==> src/rtl/synth_cmd_ctrl.sv <==
// Byte-framed command parser feeding the two oscillator configuration registers.
// Payloads are collected into a shadow register and committed atomically when the 0x00 terminator arrives.
module synth_cmd_ctrl #(
  parameter int TIMEOUT_CYC = 50000,
  parameter int WAVE_MAX    = 5
) (
  input  logic        i_clk50mhz,
  input  logic        i_rst,
  input  logic        i_rx_valid,
  input  logic [7:0]  i_rx_byte,
  output logic [2:0]  o_osc1_wave,
  output logic [23:0] o_osc1_freq,
  output logic [15:0] o_osc1_phase,
  output logic [15:0] o_osc1_amp,
  output logic [2:0]  o_osc2_wave,
  output logic [23:0] o_osc2_freq,
  output logic [15:0] o_osc2_phase,
  output logic [15:0] o_osc2_amp,
  output logic [1:0]  o_update,
  output logic        o_err,
  output logic        o_busy
);

  localparam int CW = $clog2(TIMEOUT_CYC);

  typedef enum logic [1:0] {IDLE, PAYLOAD, TERM} state_t;
  typedef enum logic [1:0] {F_WAVE, F_FREQ, F_PHASE, F_AMP} field_t;

  typedef struct packed {
    logic [2:0]  wave;
    logic [23:0] freq;
    logic [15:0] phase;
    logic [15:0] amp;
  } osc_cfg_t;

  localparam osc_cfg_t RESET_CFG = '{wave: 3'(WAVE_MAX), freq: '0, phase: '0, amp: '0};

  state_t        state_q, state_d;
  field_t        field_q, field_d;
  logic          osc_q, osc_d;
  logic [1:0]    cnt_q, cnt_d;
  logic [23:0]   shadow_q, shadow_d;
  logic [CW-1:0] tmo_q, tmo_d;
  logic          commit_q, commit_d;
  logic          err_q, err_d;
  logic [1:0]    update_q;
  logic          err_out_q;
  osc_cfg_t      live_q [2];

  logic       cmd_ok;
  logic [1:0] last_idx;

  assign cmd_ok = (i_rx_byte[7:5] == 3'b000) && (i_rx_byte[3:0] != 4'd0) && (i_rx_byte[3:0] <= 4'd4);

  always_comb begin
    case (field_q)
      F_WAVE:  last_idx = 2'd0;
      F_FREQ:  last_idx = 2'd2;
      default: last_idx = 2'd1;
    endcase
  end

  // NOTE: every signal written here gets a default first, so no path can infer a latch.
  always_comb begin
    state_d  = state_q;
    field_d  = field_q;
    osc_d    = osc_q;
    cnt_d    = cnt_q;
    shadow_d = shadow_q;
    tmo_d    = '0;
    commit_d = 1'b0;
    err_d    = 1'b0;

    case (state_q)
      IDLE: begin
        if (i_rx_valid && (i_rx_byte != 8'h00)) begin
          if (cmd_ok) begin
            osc_d    = i_rx_byte[4];
            field_d  = field_t'(i_rx_byte[1:0] - 2'd1);
            shadow_d = '0;
            cnt_d    = '0;
            state_d  = PAYLOAD;
          end else begin
            err_d = 1'b1;
          end
        end
      end

      PAYLOAD: begin
        if (i_rx_valid) begin
          shadow_d[{cnt_q, 3'b000} +: 8] = i_rx_byte;
          if (cnt_q == last_idx) state_d = TERM;
          else                   cnt_d   = cnt_q + 2'd1;
        end
      end

      TERM: begin
        if (i_rx_valid) begin
          state_d = IDLE;
          if ((i_rx_byte != 8'h00) ||
              ((field_q == F_WAVE) && (shadow_q[7:0] > 8'(WAVE_MAX)))) err_d    = 1'b1;
          else                                                         commit_d = 1'b1;
        end
      end

      default: state_d = IDLE;
    endcase

    // Silence watchdog: a byte arriving on the expiry cycle takes precedence.
    if ((state_q != IDLE) && !i_rx_valid) begin
      if (tmo_q == CW'(TIMEOUT_CYC - 1)) begin
        err_d   = 1'b1;
        state_d = IDLE;
      end else begin
        tmo_d = tmo_q + 1'b1;
      end
    end
  end

  // NOTE: sequential state uses non-blocking assignments so every register samples pre-edge values.
  always_ff @(posedge i_clk50mhz or posedge i_rst) begin
    if (i_rst) begin
      state_q   <= IDLE;
      field_q   <= F_WAVE;
      osc_q     <= 1'b0;
      cnt_q     <= '0;
      shadow_q  <= '0;
      tmo_q     <= '0;
      commit_q  <= 1'b0;
      err_q     <= 1'b0;
      err_out_q <= 1'b0;
    end else begin
      state_q   <= state_d;
      field_q   <= field_d;
      osc_q     <= osc_d;
      cnt_q     <= cnt_d;
      shadow_q  <= shadow_d;
      tmo_q     <= tmo_d;
      commit_q  <= commit_d;
      err_q     <= err_d;
      err_out_q <= err_q;
    end
  end

  // A new command may load osc/field/shadow on the same edge; the commit still sees the old values.
  always_ff @(posedge i_clk50mhz or posedge i_rst) begin
    if (i_rst) begin
      update_q <= '0;
      for (int i = 0; i < 2; i++) live_q[i] <= RESET_CFG;
    end else begin
      update_q <= '0;
      if (commit_q) begin
        update_q[osc_q] <= 1'b1;
        case (field_q)
          F_WAVE:  live_q[osc_q].wave  <= shadow_q[2:0];
          F_FREQ:  live_q[osc_q].freq  <= shadow_q;
          F_PHASE: live_q[osc_q].phase <= shadow_q[15:0];
          default: live_q[osc_q].amp   <= shadow_q[15:0];
        endcase
      end
    end
  end

  assign o_osc1_wave  = live_q[0].wave;
  assign o_osc1_freq  = live_q[0].freq;
  assign o_osc1_phase = live_q[0].phase;
  assign o_osc1_amp   = live_q[0].amp;
  assign o_osc2_wave  = live_q[1].wave;
  assign o_osc2_freq  = live_q[1].freq;
  assign o_osc2_phase = live_q[1].phase;
  assign o_osc2_amp   = live_q[1].amp;
  assign o_update     = update_q;
  assign o_err        = err_out_q;
  assign o_busy       = (state_q != IDLE);

endmodule

==> config.mk <==
export PLATFORM = asap7
export DESIGN_NAME = synth_cmd_ctrl
export DESIGN_NICKNAME = d
export VERILOG_FILES = /design/src/rtl/synth_cmd_ctrl.sv
export SDC_FILE = /design/constraint.sdc
export NUM_CORES = 1
export LEC_CHECK = 0
export BUFFER_PORTS_ARGS = -buffer_cell BUFx2_ASAP7_75t_R
export CORE_AREA = 1 1 12 20.4
export CORNER = TC
export CTS_CLUSTER_SIZE = 28
export DETAILED_ROUTE_END_ITERATION = 8
export DIE_AREA = 0 0 13 21.4
export GPL_TIMING_DRIVEN = 0
export HOLD_SLACK_MARGIN = 3.0
export PLACE_DENSITY = 0.8
export SLEW_MARGIN = 40
export SYNTH_ARGS = -nofsm -noshare
export SYNTH_HDL_FRONTEND = slang
export SYNTH_SLANG_ARGS = --single-unit
==> constraint.sdc <==
# times in ps, capacitances in fF
create_clock -name i_clk50mhz -period 1690 [get_ports i_clk50mhz]
set_input_delay 84.5 -clock i_clk50mhz [delete_from_list [all_inputs] [get_ports i_clk50mhz]]
set_output_delay 84.5 -clock i_clk50mhz [all_outputs]
set_load 1 [all_outputs]
==> flow_summary.ini, run 1 <==
[status]
status = finished, final reports clean

[critical_path]
cp-end-kind = flip-flop
worst_ep_required_time_ps = 1757
start_kind = flip-flop
r2r_slack_ps = 1367
path_max_fanout = 8
crit_type = flip-flop to flip-flop
critPathArrivalTime_ps = 390
reg2reg_from = tmo_q[0]
reg2reg_depth = 5
reg2reg_to = tmo_q[15]

[pwr]
powerDensity_mw_per_mm2 = 1540
p_leak_nw = 118
irDropWorstVdd_v = 0.00136

[synth]
synth-seq-area-share_pct = 56.7
synthDistinctLibCells = 30
synth.avg_cell_area_sq_um = 0.146
syn_area_sq_um = 114
synthTopCellsByArea = DFFASRHQNx1 (57%), OA21x2 (11%), NAND2x1 (9.5%), INVx1 (6.4%), BUFx2 (3.1%)
synth_compound_area_share_pct = 16.9
synth_top_area_share_pct = 56.7
syn_inst = 779
yosysTopAreaCell = DFFASRHQNx1
synthSimpleGateAreaFrac_pct = 16.0
synth_comb_area_leader = compound AO/OA/AOI/OAI gates
synth_xor_area_share_pct = 0.564
synth_fa_ha_area_share_pct = 0
synth-seq-cells = 170
yosys_warnings = 1

[clock_network]
tritoncts = built
cts-root-buf = BUFx4
clk_latency_ps = 87
path_clk_slew_ps = 17
cts_buffers = 17
clock-sinks = 170
ctsResizeCount = 0
htreeDepth = 4
clock_path_buffers = 2
cts_setup_buffers = 0

[sta]
tightest_slew_ps = 68.0
setup_viol = 0
fin_skew_ps = 7.25
slew_headroom_pct = 78.7
period_needed_ps = 323
period_share_pct = 19.1
setup_tns_ps = 0
finalMaxSlewViolations = 0
finalHoldViolCount = 0
clock.fmax_mhz = 3100
rsz0062_at_grt = no

[placement]
placed_cells = 1226
port_buffers = 131
dp_hpwl_mm = 1.88
gp_congestion = 0.551

[route]
drt-m2-wl_um = 708
drt_pass1_iterations = 4
vias_per_cell = 6.26
ant_nets = 0
drt_drc_violations_left = 0
drtIter0Drc = 195
wl_m4_um = 221
dr_total_vias = 7877
m3_wirelength_mm = 1.37
routed_wl_mm = 2.38
wl_per_cell_um = 1.89

[layout]
area_growth_pct = 24.7
multi_input_area_sq_um = 38.0
fin_cells = 1259
fin_util_pct = 67.4
diodes = 0
final_nets = 1115
final-seq-area_sq_um = 64.4
drive_gt1_share_pct = 33.1
fillers = 1126

[hold_path]
hp-start = i_rx_byte[0]
hold-path-cell-count = 2
min_to = shadow_q[0]
hp-class = input port to flip-flop

[job]
drv_cap = 0

[floorplan]
start_util_pct = 54.1
ios = 133
fp.dieArea_sq_um = 278
fp.dieH_um = 21.4
die_x_um = 13
fp-row-count = 71
coreArea_sq_um = 210

[grt]
grt_pass1_wl_mm = 3.75
grtUsageTotal_pct = 10.8
grt_pass1_vias = 7462
grt.overflow.total = 0
grt_max_degree = 37
## synthesized netlist by cell type (all sizes together)
master / number
AND2: 5
AND3: 18
AND4: 8
AND5: 2
AO21: 25
AO31: 1
AO32: 24
AOI21: 1
BUF: 51
DFFASRHQN: 170
INV: 167
NAND2: 125
NOR2: 10
NOR3: 2
OA21: 125
OA211: 4
OAI21: 3
OAI22: 2
OR2: 7
OR3: 14
OR4: 8
OR5: 2
TIEHI: 1
XNOR2: 4
## metal layers
metal,part of all wire (%),GRT usage (%),vias up
M7,0,0,-
M6,0,0,0
M5,3.3,3.16,0
M4,9.3,2.93,93
M3,58,25.0,524
M2,30,20.9,4333
M1,-,-,2927
## metrics by stage
step	instance area, sq um	power (mW)	setup slack (ps)	hold WS [ps]
3_5_place_dp	136	0.117	1358	48.0
2_1_floorplan	121	0.110	954	46.6
5_1_grt	142	0.225	1360	17.7
3_3_place_gp	135	0.116	777	47.9
4_1_cts	142	0.219	1369	4.82
6_report	142	0.218	1367	24.1
## report_power, final
group	leakage (nW)	switching, mW	internal [mW]
registers	24.1	0.00232	0.0732
logic	85.8	0.0271	0.0134
clock network	7.55	0.0421	0.0602
## worst max path at each step
stage               slack [ps]    startpoint              to  cells past startpoint
floorplan                  954         i_rst  o_osc1_wave[0]                      1
global placement           777         i_rst  o_osc1_wave[2]                      2
detailed placement        1358  i_rx_byte[5]    shadow_q[13]                      6
CTS                       1369      tmo_q[0]       tmo_q[15]                      5
global route              1360      tmo_q[0]       tmo_q[15]                      5
finish                    1367      tmo_q[0]       tmo_q[15]                      5
## placed cells by master, fill, tap and decap left out, types with 8 or more instances in the layout
cell type	instances
INVx1	166
BUFx2	184
NOR2x1	10
OR3x1	14
OA21x2	125
BUFx10	20
TIEHIx1	170
AND4x1	8
AO32x1	24
AND3x1	18
NAND2x1	124
DFFASRHQNx1	170
AO21x1	24
## sequential cells by signal (all words and copies together) (netlist names), 3 cells and up
signal,cells
o_osc1_amp,16
o_osc1_freq,24
o_osc1_phase,16
o_osc1_wave,3
o_osc2_amp,16
o_osc2_freq,24
o_osc2_phase,16
o_osc2_wave,3
shadow_q,24
tmo_q,16
## layout make-up
class / count / area share [%]
Timing Repair Buffer: 137 / 7.88
Multi-Input combinational cell: 390 / 26.8
Tie cell: 170 / 5.25
Clock inverter: 4 / 0.206
Buffer: 51 / 2.70
Clock buffer: 28 / 3.53
Tap cell: 142 / 2.92
Sequential cell: 170 / 45.5
Inverter: 167 / 5.19
## repair_timing
action,4_1_cts,5_1_grt
hold buffers,0,1
endpoints found under the hold margin,0,10
setup endpoints to repair,0,0
## kinds of logic (layout without fill, tap and decap cells)
kind of cell,Yosys count,count (layout)
AO/OA/AOI/OAI,185,185
XOR/XNOR,4,4
buffers and inverters,218,387
flip-flops,170,170
other,1,170
AND/OR/NAND/NOR,201,201
## worst max-delay path, cell delays in order, from the launching register on
cell and delay, ps:
DFFASRHQNx1 79, OR4x2 65, OR3x1 47, OR5x1 64, NOR3x1 20, AO31x2 26
Note: power is estimated with default switching activity, not from simulation.
==> run 2, diff against run 1 <==
Clock period 1690 ps to 330 ps, I/O delays scaled along.
==> run 2 against run 1 <==
Combinational power grew to 5.3 times the previous value. Sequential power rose to 5.1 times the previous value. Via count increased by 3.2%. Register-to-register slack got worse by 1400 ps. Non-clock buffer count rose by 34. Fmax is 0.92% higher. Hold slack got worse by 17 ps. Sequential share of layout area is 0.61 points lower. Setup slack lost 1400 ps. Cell area is 1.4% higher. Cell count grew 2.7%. Die area unchanged. Critical path type unchanged. Largest cell class unchanged.
==> flow_summary.ini, run 2 (same netlist as run 1, synthesis figures left out) <==
[sta]
fin_skew_ps = 5.59
setup_viol = 0
finalHoldViolCount = 0
period_share_pct = 96.9
tightest_slew_ps = 158
clock.fmax_mhz = 3130
setup_tns_ps = 0
period_needed_ps = 320
rsz0062_at_grt = no
slew_headroom_pct = 50.6
finalMaxSlewViolations = 0

[clock_network]
clock-sinks = 170
tritoncts = built
ctsResizeCount = 0
cts_buffers = 17
clk_latency_ps = 86
htreeDepth = 4
path_clk_slew_ps = 17
clock_path_buffers = 2
cts-root-buf = BUFx4

[pwr]
irDropWorstVdd_v = 0.00714
powerDensity_mw_per_mm2 = 7750
p_leak_nw = 119

[status]
status = finished, final reports clean

[layout]
final-seq-area_sq_um = 64.4
fin_area_sq_um = 144
fillers = 1121
fin_util_pct = 68.3
drive_gt1_share_pct = 35.1
layout_commonest_cell = BUFx2
diodes = 0
mostFrequentLayoutCells = BUFx2 (216), DFFASRHQNx1 (170), TIEHIx1 (170), INVx1 (166), OA21x2 (125)
multi_input_area_sq_um = 38.0
final_nets = 1149
area_growth_pct = 26.4

[critical_path]
r2r_slack_ps = 10
reg2reg_from = tmo_q[1]
cp-end-kind = flip-flop
reg2reg_to = tmo_q[15]
crit_type = flip-flop to flip-flop
path_max_fanout = 8
start_kind = flip-flop
worst_ep_required_time_ps = 397
reg2reg_depth = 5
critPathArrivalTime_ps = 387

[hold_path]
min_to = err_q
hold-path-cell-count = 5
hp-start = i_rx_valid
hp-class = input port to flip-flop

[placement]
gp_congestion = 0.546
place_area_sq_um = 136
port_buffers = 131
dp_hpwl_mm = 1.85

[grt]
grtUsageTotal_pct = 11.2
grt.overflow.total = 0
grt_max_degree = 69
grt_pass1_wl_mm = 3.88
grt_pass1_vias = 7578

[route]
routed_wl_mm = 2.50
drtIter0Drc = 120
drt_pass1_iterations = 4
ant_nets = 0
wl_per_cell_um = 1.93
dr_total_vias = 8131
drt_drc_violations_left = 0
vias_per_cell = 6.29

[floorplan]
fp.dieH_um = 21.4
fp-row-count = 71
ios = 133
coreArea_sq_um = 210
die_x_um = 13
start_util_pct = 54.1
fp.dieArea_sq_um = 278

[job]
drv_cap = 0
-- run 2: final cells by class --
cell class              instances  area share, %
flip-flops and latches        170           44.9
well taps                     142           2.88
multi-input cells             390           26.5
tie cells                     170           5.18
repair buffers                171           9.21
clock buffers                  23           3.07
clock inverters                 9          0.497
inverters                     167           5.16
plain buffers                  51           2.66
-- run 2: worst max-delay path by stage --
stage	start	endpoint	slack, ps	cells after the start
after floorplan	tmo_q[0]	tmo_q[15]	34	5
after global placement	i_rst	o_osc2_wave[0]	-2	2
after detailed placement	tmo_q[0]	tmo_q[15]	12	5
after CTS	tmo_q[0]	tmo_q[15]	6	5
after global routing	tmo_q[0]	tmo_q[15]	4	5
final	tmo_q[1]	tmo_q[15]	10	5
-- run 2: stage by stage --
step | instances | setup slack (ps) | hold WS (ps) | power, mW
detailed placement | 1223 | 11.6 | 35.1 | 0.597
global placement | 1221 | -1.76 | 47.2 | 0.592
finish | 1293 | 10.3 | 7.51 | 1.11
floorplan | 948 | 33.5 | 26.6 | 0.561
global route | 1293 | 3.79 | 4.60 | 1.15
CTS | 1289 | 5.81 | 3.56 | 1.11
-- run 2: critical path, cell delays in order (launching register included) --
cell	delay, ps
DFFASRHQNx1	74
OR4x2	66
OR3x1	49
OR5x1	63
NOR3x1	19
AO31x2	26
-- run 2: repair_timing --
action / 4_1_cts / 5_1_grt
setup buffers: 0 / 2
hold buffers: 34 / 2
setup endpoints to repair: 0 / 1
endpoints found under the hold margin: 206 / 4
-- run 2: where the power goes --
part	switching, mW	internal, mW
combinational	0.142	0.0738
clock	0.227	0.284
sequential	0.0120	0.375
total	0.381	0.732
-- run 2: metal layers --
| layer | track usage [%] | up-vias | routed length (um) |
|---|---|---|---|
| M1 | - | 2995 | - |
| M2 | 20.9 | 4476 | 711 |
| M3 | 26.1 | 547 | 1440 |
| M4 | 3.02 | 113 | 236 |
| M5 | 3.83 | 0 | 107 |
| M6 | 0 | 0 | 0 |
| M7 | 0 | - | 0 |
==> run 3, diff against run 2 <==
Settings changed: CORE_AREA 1 1 12 20.4 to 1 1 12.9 19, DIE_AREA 0 0 13 21.4 to 0 0 13.9 20, PLACE_DENSITY 0.8 to 0.79.
==> run 3 against run 2 <==
Power is 0.30% lower. First-iteration DRC count is 30% higher. Fmax fell by 0.43%. Highest routed layer unchanged. Critical endpoint unchanged.
==> flow_summary.ini, run 3 (same netlist as run 1, synthesis figures left out) <==
[status]
status = finished, final reports clean

[route]
wl_per_cell_um = 1.89
drtIter0Drc = 156
drt_pass1_iterations = 4
routed_wl_mm = 2.42
vias_per_cell = 6.37
dr_total_vias = 8159
drt_drc_violations_left = 0
ant_nets = 0

[clock_network]
path_clk_slew_ps = 17
clock-sinks = 170
tritoncts = built
cts_buffers = 17
clk_latency_ps = 86
htreeDepth = 4
ctsResizeCount = 0
cts-root-buf = BUFx4
clock_path_buffers = 2

[sta]
fin_skew_ps = 5.89
clock.fmax_mhz = 3110
slew_headroom_pct = 46.3
setup_tns_ps = 0
finalHoldViolCount = 0
finalMaxSlewViolations = 0
tightest_slew_ps = 172
setup_viol = 0
rsz0062_at_grt = no
period_needed_ps = 321
period_share_pct = 97.3

[layout]
layout_commonest_cell = BUFx2
mostFrequentLayoutCells = BUFx2 (219), DFFASRHQNx1 (170), TIEHIx1 (170), INVx1 (166), OA21x2 (125)
drive_gt1_share_pct = 34.9
multi_input_area_sq_um = 38.0
fillers = 1187
diodes = 0
final-seq-area_sq_um = 64.4
area_growth_pct = 25.9
final_nets = 1146

[floorplan]
ios = 133
fp.dieArea_sq_um = 278
start_util_pct = 53.9
fp-row-count = 66
die_x_um = 13.9
coreArea_sq_um = 211
fp.dieH_um = 20

[critical_path]
crit_type = flip-flop to flip-flop
crit_end = tmo_q[15]
reg2reg_depth = 5
path_max_fanout = 8
reg2reg_from = tmo_q[0]
start_kind = flip-flop
worst_ep_required_time_ps = 396
cp-startpoint = tmo_q[0]
reg2reg_to = tmo_q[15]
critPathArrivalTime_ps = 387
cp-end-kind = flip-flop
r2r_slack_ps = 9

[pwr]
finalPower_mw = 1.11
irDropWorstVdd_v = 0.00364
powerDensity_mw_per_mm2 = 7760
p_leak_nw = 119

[job]
drv_cap = 0

[placement]
port_buffers = 131
gp_congestion = 0.554
dp_hpwl_mm = 1.81

[hold_path]
hp-class = input port to flip-flop

[grt]
grt.overflow.total = 0
grt_max_degree = 68
grt_pass1_wl_mm = 3.80
grtUsageTotal_pct = 10.8
grt_pass1_vias = 7505
## run 3: repair_timing
action	4_1_cts	5_1_grt
hold buffers	33	2
setup endpoints to repair	0	0
setup buffers	0	0
hold endpoints to repair	143	3
## run 3: report_power, final
part	total [mW]	switching, mW	internal (mW)
logic	0.212	0.140	0.0718
clock network	0.511	0.218	0.293
registers	0.387	0.0123	0.375
total	1.11	0.371	0.739
## run 3: area by class of cell
class	count	share of cell area (%)
Inverter	167	5.18
Timing Repair Buffer	168	9.08
Sequential cell	170	45.0
Tap cell	132	2.69
Clock buffer	28	3.33
Tie cell	170	5.20
Multi-Input combinational cell	390	26.6
Buffer	51	2.67
Clock inverter	4	0.234
## run 3: through the flow
stage               hold slack, ps  setup WS [ps]  area (sq um)  cells  util, %
finish                        7.55           8.93           143   1280     67.9
global route                  4.66          0.934           143   1280     67.9
global placement              46.5           14.8           134   1211     63.8
floorplan                     26.6           33.5           121    948        -
detailed placement            35.5           15.7           135   1213     64.3
CTS                           3.91           11.1           143   1278     67.8
## run 3: worst max-delay path, cell delays in order (launching register included)
cell and delay (ps):
DFFASRHQNx1 78, OR4x2 65, OR3x1 48, OR5x1 64
NOR3x1 19, AO31x2 26
## run 3: how the worst min path moves through the flow
| stage | start | end | slack [ps] | cells past startpoint |
|---|---|---|---|---|
| 2_1_floorplan | i_rx_byte[2] | shadow_q[10] | 27 | 1 |
| 3_3_place_gp | i_rx_byte[0] | shadow_q[16] | 46 | 2 |
| 3_5_place_dp | i_rst | tmo_q[8] | 36 | 2 |
| 4_1_cts | i_rx_byte[3] | shadow_q[19] | 4 | 4 |
| 5_1_grt | i_rx_byte[1] | field_q[1] | 5 | 4 |
| 6_report | i_rx_byte[1] | field_q[1] | 8 | 4 |
## run 3: layer usage
metal  global-route usage, %  wire length [um]  share of wire, %  vias to the layer above
M7                         0                 0                 0                        -
M6                         0                 0                 0                        0
M5                      3.21                90               3.7                        0
M4                      2.58               224               9.3                      100
M3                      24.9              1360                56                      570
M2                      21.4               742                31                     4500
M1                         -                 -                 -                     2989
